--- src/rtl/uart_tx_serial.sv ---
// uart_tx_serial: byte-to-serial UART transmitter, 8N1/8N2 frames, 8E1/8E2 with parity.
// Define UART_TX_PARITY_EN to compile in the even-parity bit after the data bits.
module uart_tx_serial #(
   parameter int unsigned CLK_FREQ     = 100_000_000,
   parameter int unsigned BAUD_RATE    = 115200,
   parameter int unsigned CLKS_PER_BIT = CLK_FREQ / BAUD_RATE,
   parameter int unsigned STOP_BITS    = 1
) (
   input  logic       sys_clk,
   input  logic       sys_rst_n,
   input  logic       uart_en,
   input  logic [7:0] uart_din,
   output logic       uart_tx_busy,
   output logic       uart_txd
);

   localparam int unsigned CntW  = $clog2(CLKS_PER_BIT);
   localparam int unsigned StopW = (STOP_BITS > 1) ? $clog2(STOP_BITS) : 1;
   localparam logic [CntW-1:0]  CntReload = CntW'(CLKS_PER_BIT - 1);
   localparam logic [StopW-1:0] StopLast  = StopW'(STOP_BITS - 1);

`ifdef UART_TX_PARITY_EN
   typedef enum logic [2:0] {StIdle, StStart, StData, StParity, StStop} state_e;
`else
   typedef enum logic [2:0] {StIdle, StStart, StData, StStop} state_e;
`endif

   state_e           state_q, state_d;
   logic [CntW-1:0]  cnt_q, cnt_d;
   logic [2:0]       idx_q, idx_d;
   logic [StopW-1:0] stop_q, stop_d;
   logic [7:0]       shreg_q, shreg_d;
   logic             txd_q, txd_d;
   logic             busy_q, busy_d;
   logic             bit_end;
`ifdef UART_TX_PARITY_EN
   logic             parity_q, parity_d;
`endif

   always_comb begin
      state_d = state_q;
      cnt_d   = cnt_q;
      idx_d   = idx_q;
      stop_d  = stop_q;
      shreg_d = shreg_q;
`ifdef UART_TX_PARITY_EN
      parity_d = parity_q;
`endif
      bit_end = (cnt_q == '0);

      // Bit timer runs in every non-idle state; each bit end reloads it.
      if (state_q != StIdle) begin
         cnt_d = bit_end ? CntReload : cnt_q - 1'b1;
      end

      unique case (state_q)
         StIdle: begin
            if (uart_en) begin
               shreg_d = uart_din;
               cnt_d   = CntReload;
               state_d = StStart;
`ifdef UART_TX_PARITY_EN
               parity_d = ^uart_din;
`endif
            end
         end
         StStart: begin
            if (bit_end) begin
               idx_d   = 3'd0;
               state_d = StData;
            end
         end
         StData: begin
            if (bit_end) begin
               shreg_d = shreg_q >> 1;
               if (idx_q == 3'd7) begin
                  idx_d  = 3'd0;
                  stop_d = '0;
`ifdef UART_TX_PARITY_EN
                  state_d = StParity;
`else
                  state_d = StStop;
`endif
               end else begin
                  idx_d = idx_q + 3'd1;
               end
            end
         end
`ifdef UART_TX_PARITY_EN
         StParity: begin
            if (bit_end) begin
               stop_d  = '0;
               state_d = StStop;
            end
         end
`endif
         StStop: begin
            if (bit_end) begin
               if (stop_q == StopLast) begin
                  stop_d  = '0;
                  cnt_d   = '0;
                  state_d = StIdle;
               end else begin
                  stop_d = stop_q + 1'b1;
               end
            end
         end
         default: state_d = StIdle;
      endcase
   end

   // Line level is decoded from the next state so txd and busy are both registered.
   always_comb begin
      txd_d  = 1'b1;
      busy_d = (state_d != StIdle);
      unique case (state_d)
         StIdle:   txd_d = 1'b1;
         StStart:  txd_d = 1'b0;
         StData:   txd_d = shreg_d[0];
`ifdef UART_TX_PARITY_EN
         StParity: txd_d = parity_q;
`endif
         StStop:   txd_d = 1'b1;
         default:  txd_d = 1'b1;
      endcase
   end

   always_ff @(posedge sys_clk or negedge sys_rst_n) begin
      if (!sys_rst_n) begin
         state_q  <= StIdle;
         cnt_q    <= '0;
         idx_q    <= 3'd0;
         stop_q   <= '0;
         shreg_q  <= 8'h00;
         txd_q    <= 1'b1;
         busy_q   <= 1'b0;
`ifdef UART_TX_PARITY_EN
         parity_q <= 1'b0;
`endif
      end else begin
         state_q  <= state_d;
         cnt_q    <= cnt_d;
         idx_q    <= idx_d;
         stop_q   <= stop_d;
         shreg_q  <= shreg_d;
         txd_q    <= txd_d;
         busy_q   <= busy_d;
`ifdef UART_TX_PARITY_EN
         parity_q <= parity_d;
`endif
      end
   end

   assign uart_txd     = txd_q;
   assign uart_tx_busy = busy_q;

endmodule

--- config.mk ---
export PLATFORM = ihp-sg13g2
export DESIGN_NAME = uart_tx_serial
export DESIGN_NICKNAME = d
export VERILOG_FILES = /design/src/rtl/uart_tx_serial.sv
export SDC_FILE = /design/constraint.sdc
export NUM_CORES = 1
export LEC_CHECK = 0
export BUFFER_PORTS_ARGS = -buffer_cell sg13g2_buf_4
export CORE_MARGIN = 20
export CORE_UTILIZATION = 25
export DETAILED_ROUTE_END_ITERATION = 8
export SYNTH_ARGS = -nofsm -noshare
export SYNTH_HDL_FRONTEND = slang
export SYNTH_SLANG_ARGS = --single-unit
export TNS_END_PERCENT = 5
--- constraint.sdc ---
create_clock -name sys_clk -period 1.6 [get_ports sys_clk]
set_input_delay 0.08 -clock sys_clk [delete_from_list [all_inputs] [get_ports sys_clk]]
set_output_delay 0.08 -clock sys_clk [all_outputs]
set_load 0.02 [all_outputs]
--- ihp-sg13g2_excerpts/config.mk ---
# Excerpt of ihp-sg13g2/config.mk
# A value set with ?= is a default, which the design's own settings replace.
export DONT_USE_CELLS += \
sg13g2_lgcp_1 \
sg13g2_sighold \
sg13g2_slgcp_1 \
sg13g2_dfrbp_2
export CORE_MARGIN ?= 17.5
export PLACE_DENSITY ?= 0.65
export MIN_ROUTING_LAYER    ?= Metal2
export MAX_ROUTING_LAYER    ?= Metal5
--- ihp-sg13g2_excerpts/tech.lef ---
# Excerpt of ihp-sg13g2/lef/sg13g2_tech.lef
LAYER Metal1
  TYPE ROUTING ;
  DIRECTION HORIZONTAL ;
  PITCH 0.42 ;
  WIDTH 0.16 ;
END Metal1
LAYER Metal2
  TYPE ROUTING ;
  DIRECTION VERTICAL ;
  PITCH 0.48 ;
  WIDTH 0.20 ;
END Metal2
LAYER Metal3
  TYPE ROUTING ;
  DIRECTION HORIZONTAL ;
  PITCH 0.42 ;
  WIDTH 0.20 ;
END Metal3
LAYER Metal4
  TYPE ROUTING ;
  DIRECTION VERTICAL ;
  PITCH 0.48 ;
  WIDTH 0.20 ;
END Metal4
LAYER Metal5
  TYPE ROUTING ;
  DIRECTION HORIZONTAL ;
  PITCH 0.42 ;
  WIDTH 0.20 ;
END Metal5
# Excerpt of ihp-sg13g2/lef/sg13g2_stdcell.lef
SITE CoreSite
  CLASS CORE ;
  SIZE 0.48 BY 3.78 ;
END CoreSite
--- ihp-sg13g2_excerpts/setRC.tcl ---
# Excerpt of ihp-sg13g2/setRC.tcl
# Resistance in kohm and capacitance in pF, per um of wire. Final timing uses extracted values instead.
set_layer_rc -layer Metal2 -resistance 2.53519E-03 -capacitance 1.69121E-04
set_layer_rc -layer Metal3 -resistance 1.54329E-03 -capacitance 1.82832E-04
set_layer_rc -layer Metal4 -resistance 6.31424E-04 -capacitance 1.66454E-04
set_layer_rc -layer Metal5 -resistance 6.84051E-04 -capacitance 8.57431E-05
set_wire_rc -signal -resistance 2.07259E-03 -capacitance 1.73072E-04
set_wire_rc -clock -resistance 2.48603E-03 -capacitance 1.44812E-04
--- ihp-sg13g2_excerpts/cells.lib ---
/* An excerpt, not the whole library; the values are those that the flow read. It holds, for a
   selection of cell families, the type with the most total area after synthesis (run 1). Some cells
   of the worst setup path after synthesis (run 1) are included. Some of that path's arcs have their
   delay table, in full. Other cells, attributes and tables are omitted. */
/* ihp-sg13g2/lib/sg13g2_stdcell_typ_1p20V_25C.lib */
library (sg13g2_stdcell_typ_1p20V_25C) {
  delay_model : table_lookup;
  capacitive_load_unit (1,pf);
  leakage_power_unit : "1pW";
  time_unit : "1ns";
  voltage_unit : "1V";
  nom_temperature : 25;
  nom_voltage : 1.2;
  operating_conditions (sg13g2_stdcell_typ_1p20V_25C) {
    process : 1;
    temperature : 25;
    voltage : 1.2;
  }
  lu_table_template (TIMING_DELAY_7x7ds1) {
    variable_1 : input_net_transition;
    variable_2 : total_output_net_capacitance;
  }
  cell (sg13g2_a22oi_1) {
    area : 10.8486;
    cell_leakage_power : 138.865;
    pin (Y) {
      direction : "output";
      function : "!((A1*A2)+(B1*B2))";
    }
    pin (A1) {
      direction : "input";
      capacitance : 0.00310361;
      rise_capacitance : 0.00308057;
      fall_capacitance : 0.00312665;
    }
    pin (A2) {
      direction : "input";
      capacitance : 0.00309569;
      rise_capacitance : 0.00314706;
      fall_capacitance : 0.00304433;
    }
    pin (B1) {
      direction : "input";
      capacitance : 0.00303787;
      rise_capacitance : 0.00317505;
      fall_capacitance : 0.0029007;
    }
    pin (B2) {
      direction : "input";
      capacitance : 0.00301539;
      rise_capacitance : 0.00307879;
      fall_capacitance : 0.002952;
    }
  }
  cell (sg13g2_dfrbpq_1) {
    area : 48.9888;
    cell_leakage_power : 510.516;
    pin (Q) {
      direction : "output";
      function : "IQ";
      timing () {
        related_pin : "CLK";
        timing_sense : non_unate;
        timing_type : rising_edge;
        cell_fall (TIMING_DELAY_7x7ds1) {
          index_1 ("0.0186, 0.0966, 0.174, 0.3294, 0.6408, 1.263, 2.5074");
          index_2 ("0.001, 0.0234, 0.039, 0.0648, 0.108, 0.18, 0.3");
          values ( \
            "0.154285, 0.209118, 0.243731, 0.300859, 0.396453, 0.555453, 0.820278", \
            "0.191894, 0.246853, 0.281603, 0.338701, 0.434144, 0.593605, 0.857955", \
            "0.217177, 0.272107, 0.306819, 0.363899, 0.459339, 0.618299, 0.883161", \
            "0.253708, 0.308658, 0.343414, 0.400468, 0.495945, 0.654813, 0.919667", \
            "0.304544, 0.359502, 0.394272, 0.451322, 0.546755, 0.705678, 0.97054", \
            "0.373717, 0.428682, 0.463415, 0.520528, 0.615938, 0.774976, 1.03977", \
            "0.460282, 0.51517, 0.549932, 0.607023, 0.702482, 0.861511, 1.12629" \
          );
        }
      }
    }
    pin (CLK) {
      direction : "input";
      capacitance : 0.00276968;
      rise_capacitance : 0.00296935;
      fall_capacitance : 0.00253673;
    }
    pin (D) {
      direction : "input";
      capacitance : 0.00141962;
      rise_capacitance : 0.00140953;
      fall_capacitance : 0.00142972;
    }
    pin (RESET_B) {
      direction : "input";
      capacitance : 0.00508666;
      rise_capacitance : 0.00509659;
      fall_capacitance : 0.00507838;
    }
    ff (IQ,IQN) {
      clear : "RESET_B'";
      clocked_on : "CLK";
      next_state : "D";
    }
  }
  cell (sg13g2_nand2_1) {
    area : 7.2576;
    cell_leakage_power : 81.2456;
    pin (Y) {
      direction : "output";
      function : "!(A*B)";
    }
    pin (A) {
      direction : "input";
      capacitance : 0.00288593;
      rise_capacitance : 0.00292764;
      fall_capacitance : 0.00284422;
    }
    pin (B) {
      direction : "input";
      capacitance : 0.00297812;
      rise_capacitance : 0.00309603;
      fall_capacitance : 0.0028602;
    }
  }
  cell (sg13g2_o21ai_1) {
    area : 9.072;
    cell_leakage_power : 126.64;
    pin (Y) {
      direction : "output";
      function : "!((A1+A2)*B1)";
    }
    pin (A1) {
      direction : "input";
      capacitance : 0.00337155;
      rise_capacitance : 0.00346418;
      fall_capacitance : 0.00327892;
    }
    pin (A2) {
      direction : "input";
      capacitance : 0.0033406;
      rise_capacitance : 0.00352754;
      fall_capacitance : 0.00315366;
    }
    pin (B1) {
      direction : "input";
      capacitance : 0.00320963;
      rise_capacitance : 0.00329962;
      fall_capacitance : 0.00311964;
    }
  }
  cell (sg13g2_or4_1) {
    area : 14.5152;
    pin (X) {
      direction : "output";
      function : "(A+B+C+D)";
      timing () {
        related_pin : "A";
        timing_sense : positive_unate;
        timing_type : combinational;
        cell_fall (TIMING_DELAY_7x7ds1) {
          index_1 ("0.0186, 0.0966, 0.174, 0.3294, 0.6408, 1.263, 2.5074");
          index_2 ("0.001, 0.0234, 0.039, 0.0648, 0.108, 0.18, 0.3");
          values ( \
            "0.186325, 0.273292, 0.314355, 0.376627, 0.47518, 0.635858, 0.90263", \
            "0.21251, 0.299456, 0.341238, 0.403, 0.501472, 0.662333, 0.928837", \
            "0.231399, 0.318971, 0.360401, 0.422785, 0.520952, 0.681753, 0.948369", \
            "0.259576, 0.349301, 0.391453, 0.454151, 0.552887, 0.713769, 0.980452", \
            "0.297874, 0.392412, 0.436033, 0.500334, 0.599201, 0.760749, 1.0277", \
            "0.342544, 0.448359, 0.494647, 0.560988, 0.661532, 0.823234, 1.09098", \
            "0.390952, 0.517973, 0.570618, 0.642783, 0.748923, 0.912335, 1.18113" \
          );
        }
      }
    }
    pin (A) {
      direction : "input";
      capacitance : 0.00258785;
      rise_capacitance : 0.00260102;
      fall_capacitance : 0.00257468;
    }
    pin (B) {
      direction : "input";
      capacitance : 0.00249715;
      rise_capacitance : 0.00253225;
      fall_capacitance : 0.00246206;
    }
    pin (C) {
      direction : "input";
      capacitance : 0.00246439;
      rise_capacitance : 0.00251537;
      fall_capacitance : 0.00241342;
    }
    pin (D) {
      direction : "input";
      capacitance : 0.00238229;
      rise_capacitance : 0.00248657;
      fall_capacitance : 0.00227801;
    }
  }
}
* Yosys cells after proc, flatten, opt, wreduce, memory -nomap -nowiden
Index checks and enable logic that the tools add are counted.
** Word-level totals
- Input port bits :: 11
- Bits in registers :: 27
- Output and inout port bits :: 2
- Logic and storage cells :: 58
** Operators by class
- Reduce and logical (&&, ||, !) cells :: 10
- Add/sub/neg operators :: 3
- Equality and inequality tests :: 11
- Multiplexer cells :: 26
** Operators by type and width (number)
- $mux 10 :: 5
- $mux 3 :: 9
- $pmux 10 s2 :: 1
- $mux 8 :: 2
- $pmux 8 s2 :: 1
- $pmux 3 s4 :: 1
- $logic_not 10->1 :: 1
- $ne 2x2->1 const B :: 5
- $sub 10x1->10 const B :: 1
- $eq 3x2->1 const B :: 3
- $eq 3x1->1 const B :: 2
- $pmux 3 s2 :: 1
- $reduce_and 3->1 :: 2
- $reduce_bool 2->1 :: 3
- $reduce_bool 3->1 :: 2
- $mux 1 :: 4
- $pmux 1 s2 :: 2
- $reduce_and 4->1 :: 1
- $add 3x1->3 const B :: 1
- $eq 3x3->1 const B :: 1
- $logic_not 3->1 :: 1
- $add 1x1->1 const B :: 1

* Depth between registers and ports, before layout
Gate-level depths: netlist (run 1).
- Depth in word-level cells :: 6
- Mapped depth :: 6

* Worst setup path after synthesis (run 1)
Ideal clock, no wire load.
- Path kind :: register -> register
- Start point :: register cnt_q[0]
- End point :: register txd_q, in the netlist uart_txd
- Stages on the path, launching flop included :: 6
- Setup slack :: 0.431 ns
- Required time :: 1.467 ns
- Arrival :: 1.036 ns
- Setup time :: 0.133 ns
- Cell sequence :: dfrbpq_1 > or4_1 > nor4_2 > nor3_2 > o21ai_1 > a221oi_1
** On the way
- Cells in the longest elaborated chain, start to end :: 5
** RTL lines
- from (decl) :: line 29 : logic [CntW-1:0] cnt_q, cnt_d;
- from (signal assigned) :: line 142 : cnt_q <= cnt_d;
- $logic_not 10->1 (*) :: line 49 : bit_end = (cnt_q == '0);
- $mux 3, on equally long branches :: line 98, 68, 74
- $pmux 3 s4 :: line 56 : unique case (state_q)
- $eq 3x2->1 or $eq 3x1->1 (tied branches) :: line 116 : unique case (state_d)
- $pmux 1 s2 (*) :: line 116
- to (signal assigned) :: line 146 : txd_q <= txd_d;
- to (decl) :: line 33 : logic txd_q, txd_d;
Mark *: on every way between the ends. The rest lies on a longest branch, timed or not. The select of a mux whose other input is x is not followed.
A chain may end at the register's enable or synchronous reset.

* Worst setup path after layout (run 1)
Same ends and word-level chain as after synthesis.

* Use of the excerpt's cells after synthesis (run 1)
** Instances and area
- dfrbpq_1 :: number 25, total area 1224.7 um^2
- nand2_1 :: number 24, total area 174.2 um^2
- o21ai_1 :: number 15, total area 136.1 um^2
- a22oi_1 :: number 7, total area 75.9 um^2
- or4_1 :: number 2, total area 29.0 um^2
- other types (27) :: number 76, total area 843.7 um^2
- all cells :: number 149, total area 2483.6 um^2

* Worst setup path after synthesis (run 1), arc by arc
Ideal clock, no wire load.
** Start of the path
- Path kind :: register -> register
- Launch clock arrival :: 0.0000 ns
** Arcs
- dfrbpq_1 :: arc CLK to Q, edges rise to fall, slew at the input 0.0000 ns, fanout 7, output load 0.0254 pF, cell delay 0.2045 ns
- or4_1 :: arc A to X, edges fall to fall, slew at the input 0.0846 ns, fanout 4, output load 0.0143 pF, cell delay 0.2602 ns
- nor4_2 :: arc B to Y, edges fall to rise, slew at the input 0.0782 ns, fanout 9, output load 0.0302 pF, cell delay 0.3016 ns
- nor3_2 :: arc C to Y, edges rise to fall, slew at the input 0.3098 ns, fanout 2, output load 0.0091 pF, cell delay 0.0901 ns
- o21ai_1 :: arc A1 to Y, edges fall to rise, slew at the input 0.0700 ns, fanout 1, output load 0.0030 pF, cell delay 0.1002 ns
- a221oi_1 :: arc A2 to Y, edges rise to fall, slew at the input 0.0708 ns, fanout 1, output load 0.0014 pF, cell delay 0.0794 ns
** At the end point
- Arrival :: 1.0360 ns
- Required time :: 1.4674 ns
- Setup slack :: 0.4313 ns

==> results of run 1 <==
registers in the layout, indices dropped and copies added, names as in the netlist:
| signal | count |
|---|---|
| uart_txd | 1 |
| shreg_q | 8 |
| uart_tx_busy | 1 |
| idx_q | 3 |
| cnt_q | 10 |
| state_q | 2 |
worst min-delay path: cells and delay by family:
kind	cells	cell delay, ps
buf+inv	1	60
compound gates	1	40
simple gates	1	30
power by group:
part	switching [W]	internal, W
clock network	0.000131	0.000121
logic	0.000165	0.000170
registers	0.000108	0.00107
metrics by stage:
| stage | util | total power, W |
|---|---|---|
| finish | 0.292 | 0.00177 |
| global route | 0.292 | 0.00186 |
| CTS | 0.292 | 0.00178 |
| detailed placement | 0.283 | 0.00153 |
| global placement | 0.283 | 0.00152 |
| floorplan | - | 0.00144 |
cell type report:
type | instances | area (um2) | area share
flip-flops and latches | 25 | 1220 | 0.447
clock buffers | 5 | 72.6 | 0.0265
inverters | 6 | 34.5 | 0.0126
repair buffers | 25 | 269 | 0.0979
clock inverters | 3 | 16.3 | 0.00596
multi-input cells | 112 | 1120 | 0.410
worst min path at each step:
stage,startpoint,to,slack (ps),depth (start not counted)
floorplan,sys_rst_n,cnt_q[0]$_DFF_PN0_,180,0
global placement,uart_din[7],shreg_q[7]$_DFFE_PN0P_,250,3
detailed placement,uart_din[7],shreg_q[7]$_DFFE_PN0P_,250,3
CTS,uart_din[7],shreg_q[7]$_DFFE_PN0P_,40,3
global route,uart_din[7],shreg_q[7]$_DFFE_PN0P_,40,3
finish,uart_din[7],shreg_q[7]$_DFFE_PN0P_,40,3
layout by cell type (no fill, tap or decap):
cell      synthesis  layout
or2_1             1       1
a21o_1            2       2
nor2b_1           4       4
nand2b_1          3       3
nor2_1            9       9
nor3_1            6       6
xnor2_1           1       1
or4_2             1       1
nand4_1           3       3
nand3_1           4       4
or4_1             2       2
dfrbpq_1         25      25
a221oi_1          4       4
mux2_1            1       1
inv_1             5       8
or2_2             1       1
nor4_1            4       4
nor2_2            1       1
nand3b_1          2       2
o21ai_1          15      15
a21oi_1           7       7
buf_1             2      13
buf_4             1      17
nand2_1          24      24
xor2_1            4       4
and2_1            1       1
a22oi_1           7       7
inv_2             1       1
and3_1            1       1
nor3_2            1       1
nor4_2            3       3
cells by family (layout without fill, tap and decap cells):
group                  after synthesis  in the layout  share of synthesized area
flip-flops                          25             25                      0.493
multiplexers                         1              1                    0.00731
XOR/XNOR                             5              5                     0.0292
buffers and inverters               12             39                     0.0541
AO/OA/AOI/OAI                       35             35                      0.145
AND/OR/NAND/NOR                     71             71                      0.272
routing by layer:
layer   global-route usage  vias to the layer above  part of all wire
Metal1                   -                      607                 -
Metal2              0.0640                      522              0.45
Metal3              0.0549                       20              0.53
Metal4                   0                        0             0.019
Metal5                   0                        -                 0
==> key figures, run 1 <==
STA
  – Setup violators final: 0
  – RSZ-0062 raised after global routing: no
  – Final Hold Slack: 44.3 ps
  – Slew Limit Fails: 0
  – Worst Skew: 3.30 ps
  – Max-fanout violation count: 0
  – Final period util: 0.823
  – Hold Violations, Final: 0
  – Min Tclk post-route: 1320 ps
  – Slew margin rel.: 0.877
  – Max Freq: 760 MHz
  – Worst-margin pin slew: 309 ps
  – Setup_tns: 0 ps
  – Worst setup margin: 283 ps

Worst setup path
  – Reg-to-Reg Start: cnt_q[0]$_DFF_PN0_
  – Instance count on the critical path: 5
  – Worst path buffer plus inverter count: 0
  – Worst Setup SP: cnt_q[0]$_DFF_PN0_
  – Critical Path Fanout Max: 7
  – Reg2reg path depth: 5
  – Crit. End Element: register
  – Kind of critical path: reg2reg
  – CP endpoint: uart_txd$_DFF_PN1_
  – R2R Path End: uart_txd$_DFF_PN1_
  – Crit path largest cell delay: 300 ps
  – Crit path max-delay family: simple AND/OR/NAND/NOR gates
  – Worst path slowest cell: or4_1
  – R2R Setup Slk: 280 ps
  – CP required: 1660 ps
  – Startpoint types: register
  – Crit-path cells: or4_1 > nor3_1 > nand4_1 > o21ai_1 > a221oi_1
  – Critical Path AT: 1380 ps

Power
  – Power Density: 645 mW/mm2
  – Max IR drop VDD: 14.0 mV
  – Static leakage: 427 nW

Final layout
  – Ratio of cells with drive above 1 in the final layout: 0.142
  – Final-stage net count: 186
  – Layout Cells excl Fill: 176
  – Diode count: 0
  – Filler cell count: 628
  – Design Area, Final: 0.00274 mm2
  – Area delta synth->final: 10.4%

Global routing
  – Gr usage total: 0.0295
  – Largest net degree at the start of global routing: 9
  – Global-route wire length before repair: 6520 um
  – Gr ovfl total: 0
  – Initial antenna violation count: 0
  – Vias in the first global route: 1,136

Detailed routing
  – Wire length on Metal2: 1800 um
  – Routed len/inst: 22.6 um
  – Residual DRC count: 0
  – Drt pass-1 iters: 4
  – Wire length on Metal3: 2100 um
  – Post-route ant nets: 0
  – Vias per std cell: 6.53
  – Routed via count: 1,149
  – Detailed Route WL: 3980 um
  – DR iter-0 viols: 54
  – Metal4 Wirelength: 76 um

CTS
  – Clock slew at reported path FFs: 50 ps
  – Post-CTS Setup Bufs: 0
  – Clock sink total: 25
  – CTS Hold Bufs: 0
  – Num CTS Buffers: 5
  – Worst-case clock buffer depth: 2
  – Clk Latency, worst-skew pair: 190 ps
  – H-tree depth: 2
  – CTS tree: built
  – Post-CTS Resized: 0
  – Root buffer cell: buf_4

Floorplan
  – Die footprint: 0.0195 mm2
  – TAP cells: 0
  – Core Area: 0.00939 mm2
  – Site Rows: 25
  – Die H: 140 um
  – Ports: 13
  – Starting density of the core: 0.265
  – Die width: 140 um

Logic synthesis
  – Syn Inst Count: 149
  – Mapped cell area: 0.00248 mm2
  – Sequential fraction of the synthesis area: 0.493
  – Yosys reg bits: 25
  – Top cells by area, synth: dfrbpq_1 (49%), nand2_1 (7.0%), o21ai_1 (5.5%)
  – Synth top area share: 0.493
  – Synthesis warning total: 1
  – Syn nets: 160
  – Avg Cell Area, Syn: 16.7 um2
  – Main synth FF type: dfrbpq_1
  – Synth cell types: 32
  – Post-synth top cells: dfrbpq_1 (25), nand2_1 (24), o21ai_1 (15), nor2_1 (9)
  – Area leader, netlist: dfrbpq_1
  – Most numerous cell in the Yosys netlist: dfrbpq_1

Place
  – GPL Wtd Cong: 0.491
  – DP Wirelength: 3100 um
  – Port Buf Inserts: 12
  – Placed Instances: 168
  – Dpl cell area: 0.00265 mm2
  – Pre-CTS setup slack: 329 ps

Job
  – Max-cap violations: 0

Status
  – Status: complete, no violations

Worst hold path
  – Type of the worst min-delay path: in2reg
(Power assumes the default switching activity.)
==> inputs of run 2 (changes only) <==
clock period = 1.2 ns   (was 1.6 ns; I/O delays follow)
==> run 2 against run 1 <==
Cell count grew 8.0%. Sequential share of layout area fell by 2.3 points. Design area rose by 5.6%. Critical path type unchanged. Critical endpoint unchanged.
==> key figures, run 2 (synthesis results as in run 1) <==
CTS
  – Clk Latency, worst-skew pair: 200 ps
  – Root buffer cell: buf_4
  – H-tree depth: 2
  – Worst-case clock buffer depth: 2
  – Clock sink total: 25
  – Num CTS Buffers: 5
  – Clock slew at reported path FFs: 50 ps
  – CTS tree: built

Power
  – Clock share of power: 0.142
  – Seq pwr share: 0.641
  – Max IR drop VDD: 8.31 mV
  – Combinational power share: 0.216
  – Switch share: 0.237
  – Static leakage: 417 nW
  – Internal power: 0.00186 W
  – Power Density: 841 mW/mm2
  – Net Sw Power: 0.000578 W

STA
  – RSZ-0062 raised after global routing: yes
  – Hold Violations, Final: 0
  – Max-fanout violation count: 0
  – Slew margin rel.: 0.882
  – Worst-margin pin slew: 295 ps
  – Slew Limit Fails: 0
  – Worst Skew: 5.22 ps
  – Min Tclk post-route: 1180 ps
  – Max Freq: 845 MHz
  – Setup violators final: 0
  – Worst setup margin: 16.4 ps
  – Final period util: 0.986

Global routing
  – Gr ovfl total: 0
  – Vias in the first global route: 1,183
  – Initial antenna violation count: 0
  – Gr usage total: 0.0313
  – Global-route wire length before repair: 6800 um
  – Largest net degree at the start of global routing: 9

Final layout
  – Multi-input gate area: 0.00115 mm2
  – Ratio of cells with drive above 1 in the final layout: 0.168
  – Final-stage net count: 200
  – Area delta synth->final: 16.5%
  – Layout Cells excl Fill: 190
  – Top reg by flops: cnt_q
  – Filler cell count: 637
  – Max FFs per register: 10
  – Most frequent cells in the layout: nand2_1 (24), dfrbpq_1 (24), buf_1 (23)
  – FF/Latch Area: 0.00123 mm2
  – Regs by FF count: cnt_q x10, shreg_q x8, idx_q x3
  – Diode count: 0

Floorplan
  – Die footprint: 0.0195 mm2
  – Core Area: 0.00939 mm2
  – Site Rows: 25
  – TAP cells: 0
  – Die width: 140 um
  – Starting density of the core: 0.265
  – Die H: 140 um
  – Ports: 13

Place
  – Placed Instances: 181
  – Port Buf Inserts: 12
  – GPL Wtd Cong: 0.490
  – DP Wirelength: 3220 um
  – Pre-CTS setup slack: 23.9 ps

Worst hold path
  – Hold path endpoint: shreg_q[7]$_DFFE_PN0P_
  – Hold Crit Depth: 3
  – Type of the worst min-delay path: in2reg
  – Worst hold start: uart_din[7]

Status
  – Status: complete, no violations

Detailed routing
  – Metal4 Wirelength: 34 um
  – Routed via count: 1,171
  – Routed len/inst: 22.6 um
  – Wire length on Metal2: 2020 um
  – Drt pass-1 iters: 4
  – Residual DRC count: 0
  – Detailed Route WL: 4300 um
  – Post-route ant nets: 0
  – Wire length on Metal3: 2250 um
  – DR iter-0 viols: 29
  – Vias per std cell: 6.16

Worst setup path
  – Crit. End Element: register
  – Reg2reg path depth: 6
  – R2R Path End: uart_txd$_DFF_PN1_
  – Critical Path AT: 1250 ps
  – Critical Path Fanout Max: 5
  – Startpoint types: register
  – Kind of critical path: reg2reg
  – R2R Setup Slk: 20 ps
  – Reg-to-Reg Start: cnt_q[4]$_DFF_PN0_
  – CP required: 1260 ps

Job
  – Max-cap violations: 0
==> run 2: changes by cell type in the layout (fill, tap and decap cells not counted), sizes merged <==
| cell | previous run | this run |
|---|---|---|
| buf | 30 | 44 |
==> run 2: layout make-up <==
cell class,instances,share of cell area
inverters,6,0.0119
clock inverters,3,0.00564
multi-input cells,112,0.396
flip-flops and latches,25,0.424
clock buffers,5,0.0251
repair buffers,39,0.137
==> run 2: timing repair <==
| action | 4_1_cts | 5_1_grt |
|---|---|---|
| endpoints found under the setup margin | 0 | 13 |
| setup buffers | 0 | 1 |
| resized for setup | 0 | 4 |
| hold buffers | 0 | 0 |
==> run 2: critical path, cell delays in order, from the launching register on <==
cell and delay [ps]:
dfrbpq_1 220, or4_2 280, nor4_2 180, buf_2 130
nor3_2 40, o21ai_1 100, a221oi_1 100
==> run 2: worst max-delay path by stage <==
| stage | start | to | slack (ps) | cells past startpoint |
|---|---|---|---|---|
| after global placement | cnt_q[0]$_DFF_PN0_ | state_q[0]$_DFF_PN0_ | 10 | 5 |
| after detailed placement | cnt_q[0]$_DFF_PN0_ | state_q[0]$_DFF_PN0_ | 20 | 5 |
| after CTS | cnt_q[0]$_DFF_PN0_ | state_q[0]$_DFF_PN0_ | 3 | 5 |
| after global routing | cnt_q[4]$_DFF_PN0_ | uart_txd$_DFF_PN1_ | -30 | 6 |
| final | cnt_q[4]$_DFF_PN0_ | uart_txd$_DFF_PN1_ | 20 | 6 |
| after floorplan | cnt_q[0]$_DFF_PN0_ | uart_txd$_DFF_PN1_ | 30 | 5 |
==> run 2: power by group through the flow <==
stage / clock network (W) / logic [W] / registers [W]
global route: 0.000390 / 0.000589 / 0.00158
finish: 0.000347 / 0.000527 / 0.00156
floorplan: 0 / 0.000361 / 0.00155
CTS: 0.000356 / 0.000526 / 0.00155
global placement: 0 / 0.000521 / 0.00156
detailed placement: 0 / 0.000520 / 0.00156
==> run 2: layer usage <==
metal / track usage / up-vias / part of all wire
Metal5: 0 / - / 0
Metal4: 0 / 0 / 0.0079
Metal3: 0.0589 / 4 / 0.52
Metal2: 0.0671 / 532 / 0.47
Metal1: - / 635 / -
==> run 2: per-stage QoR <==
step / util / total power (W) / instance area (um2) / setup TNS (ps) / hold WS (ps)
after floorplan: - / 0.00191 / 2480 / 0 / 156
after global placement: 0.295 / 0.00208 / 2770 / 0 / 222
after detailed placement: 0.295 / 0.00208 / 2770 / 0 / 221
after CTS: 0.304 / 0.00243 / 2860 / 0 / 8.07
after global routing: 0.308 / 0.00256 / 2890 / -41.4 / 7.42
final: 0.308 / 0.00243 / 2890 / 0 / 12.6
==> inputs of run 3 (changes only) <==
CORE_UTILIZATION = 50   (was 25)
PLACE_DENSITY = 0.74   (was default)
==> run 3 against run 2 <==
Cell count stayed put. Via count is 7.5% higher. Critical path depth is 1 higher. Critical endpoint unchanged. Total power is 1.6% higher. Sequential power hardly changed. Largest power group unchanged. Clock skew is 2.9 ps lower. Clock-buffer cell count stayed put. Hold slack better by 20 ps. First-iteration DRC count grew to 5.0 times the previous value. Die area is 37% lower.
==> key figures, run 3 (synthesis results as in run 1) <==
Global routing
  – Global-route wire length before repair: 7260 um
  – Vias in the first global route: 1,249
  – Metal4 Use GR: 0
  – Gr usage total: 0.0520
  – Metal3 Usage GRT: 0.0868
  – Grt Metal2 use: 0.126
  – Grt peak-use layer: Metal2
  – Largest net degree at the start of global routing: 9
  – Gr ovfl total: 0
  – Initial antenna violation count: 0

Place
  – Dpl cell area: 0.00272 mm2
  – DP Wirelength: 3340 um
  – Pre-CTS setup slack: 3.24 ps
  – Port Buf Inserts: 12
  – GPL Wtd Cong: 0.505
  – Placed Instances: 177

CTS
  – H-tree depth: 2
  – CTS tree: built
  – Worst-case clock buffer depth: 2
  – Root buffer cell: buf_4
  – Clock sink total: 25
  – Clock slew at reported path FFs: 50 ps
  – CTS Hold Bufs: 0
  – Clk Latency, worst-skew pair: 190 ps
  – Num CTS Buffers: 5

Detailed routing
  – Routed via count: 1,259
  – Residual DRC count: 0
  – Routed len/inst: 23.5 um
  – Vias per std cell: 6.63
  – Detailed Route WL: 4470 um
  – DR iter-0 viols: 146
  – Post-route ant nets: 0
  – Drt pass-1 iters: 4

Final layout
  – Top reg by flops: cnt_q
  – Design Area, Final: 0.00290 mm2
  – Commonest non-fill, non-tap cell in the layout: nand2_1
  – Area delta synth->final: 16.6%
  – Regs by FF count: cnt_q x10, shreg_q x8, idx_q x3
  – Diode count: 0
  – Max FFs per register: 10
  – Ratio of cells with drive above 1 in the final layout: 0.205
  – Final-stage net count: 200
  – Most frequent cells in the layout: nand2_1 (24), buf_1 (23), dfrbpq_1 (20)
  – Layout Cells excl Fill: 190

STA
  – Hold Violations, Final: 0
  – Final Hold Slack: 32.8 ps
  – Max Freq: 834 MHz
  – Setup violators final: 0
  – Min Tclk post-route: 1200 ps
  – Max-fanout violation count: 0
  – Slew margin rel.: 0.908
  – Final period util: 0.999
  – Slew Limit Fails: 0
  – Worst-margin pin slew: 231 ps
  – RSZ-0062 raised after global routing: yes
  – Worst setup margin: 0.829 ps
  – Worst Skew: 2.30 ps

Worst setup path
  – Critical Path Fanout Max: 4
  – Startpoint types: register
  – Critical Path AT: 1240 ps
  – CP required: 1240 ps
  – Crit. End Element: register
  – Kind of critical path: reg2reg

Job
  – Max-cap violations: 0

Power
  – Max IR drop VDD: 6.81 mV
  – Static leakage: 119 nW
  – Power Density: 855 mW/mm2

Floorplan
  – Starting density of the core: 0.552
  – TAP cells: 0
  – Ports: 13
  – Die footprint: 0.0122 mm2
  – Core Area: 0.00450 mm2
  – Die width: 110 um
  – Site Rows: 17
  – Die H: 110 um

Worst hold path
  – Type of the worst min-delay path: in2reg

Status
  – Status: complete, no violations
-- run 3: layout make-up --
class / count / area [um2]
sequential: 25 / 1230
clock buffer: 5 / 72.6
fill: 212 / 1610
timing repair buffer: 39 / 377
inverter: 6 / 34.5
clock inverter: 3 / 16.3
multi-input combinational: 112 / 1160
-- run 3: final timing paths --
| kind | slack, ps | to | from | depth (start not counted) |
|---|---|---|---|---|
| min | 30 | shreg_q[7]$_DFFE_PN0P_ | uart_din[7] | 3 |
| min reg2reg | 290 | shreg_q[4]$_DFFE_PN0P_ | shreg_q[4]$_DFFE_PN0P_ | 2 |
| max in group asynchronous | 830 | cnt_q[9]$_DFF_PN0_ | sys_rst_n | 2 |
| max reg2reg | 0.8 | uart_txd$_DFF_PN1_ | cnt_q[5]$_DFF_PN0_ | 7 |
| min in group asynchronous | 80 | shreg_q[4]$_DFFE_PN0P_ | sys_rst_n | 1 |
| max | 0.8 | uart_txd$_DFF_PN1_ | cnt_q[5]$_DFF_PN0_ | 7 |
-- run 3: metrics by stage --
| stage | utilization | total power [W] | setup TNS, ps |
|---|---|---|---|
| floorplan | - | 0.00191 | 0 |
| global placement | 0.604 | 0.00206 | 0 |
| detailed placement | 0.604 | 0.00208 | 0 |
| CTS | 0.628 | 0.00244 | -3.52 |
| global route | 0.643 | 0.00261 | -272 |
| finish | 0.643 | 0.00247 | 0 |
-- run 3: power breakdown --
part	switching, W	total (W)	internal [W]
combinational	0.000283	0.000546	0.000263
clock	0.000182	0.000343	0.000162
sequential	0.000138	0.00159	0.00145
total	0.000602	0.00247	0.00187
-- run 3: critical path, stage by stage (launching register included) --
cell and delay (ps):
dfrbpq_2 210, nor4_2 170, nand3_1 120, buf_2 110
nor4_2 120, buf_1 110, nor2_2 40, a221oi_1 150
-- run 3: routing by layer --
| metal | vias up | routed length [um] |
|---|---|---|
| Metal1 | 635 | - |
| Metal4 | 0 | 295 |
| Metal5 | - | 0 |
| Metal2 | 577 | 2120 |
| Metal3 | 47 | 2050 |
-- run 3: what timing repair did --
item                                    CTS  global route
resized for setup                         5             7
endpoints found under the setup margin    2            18
setup buffers                             0             5
pin swaps                                 4             9
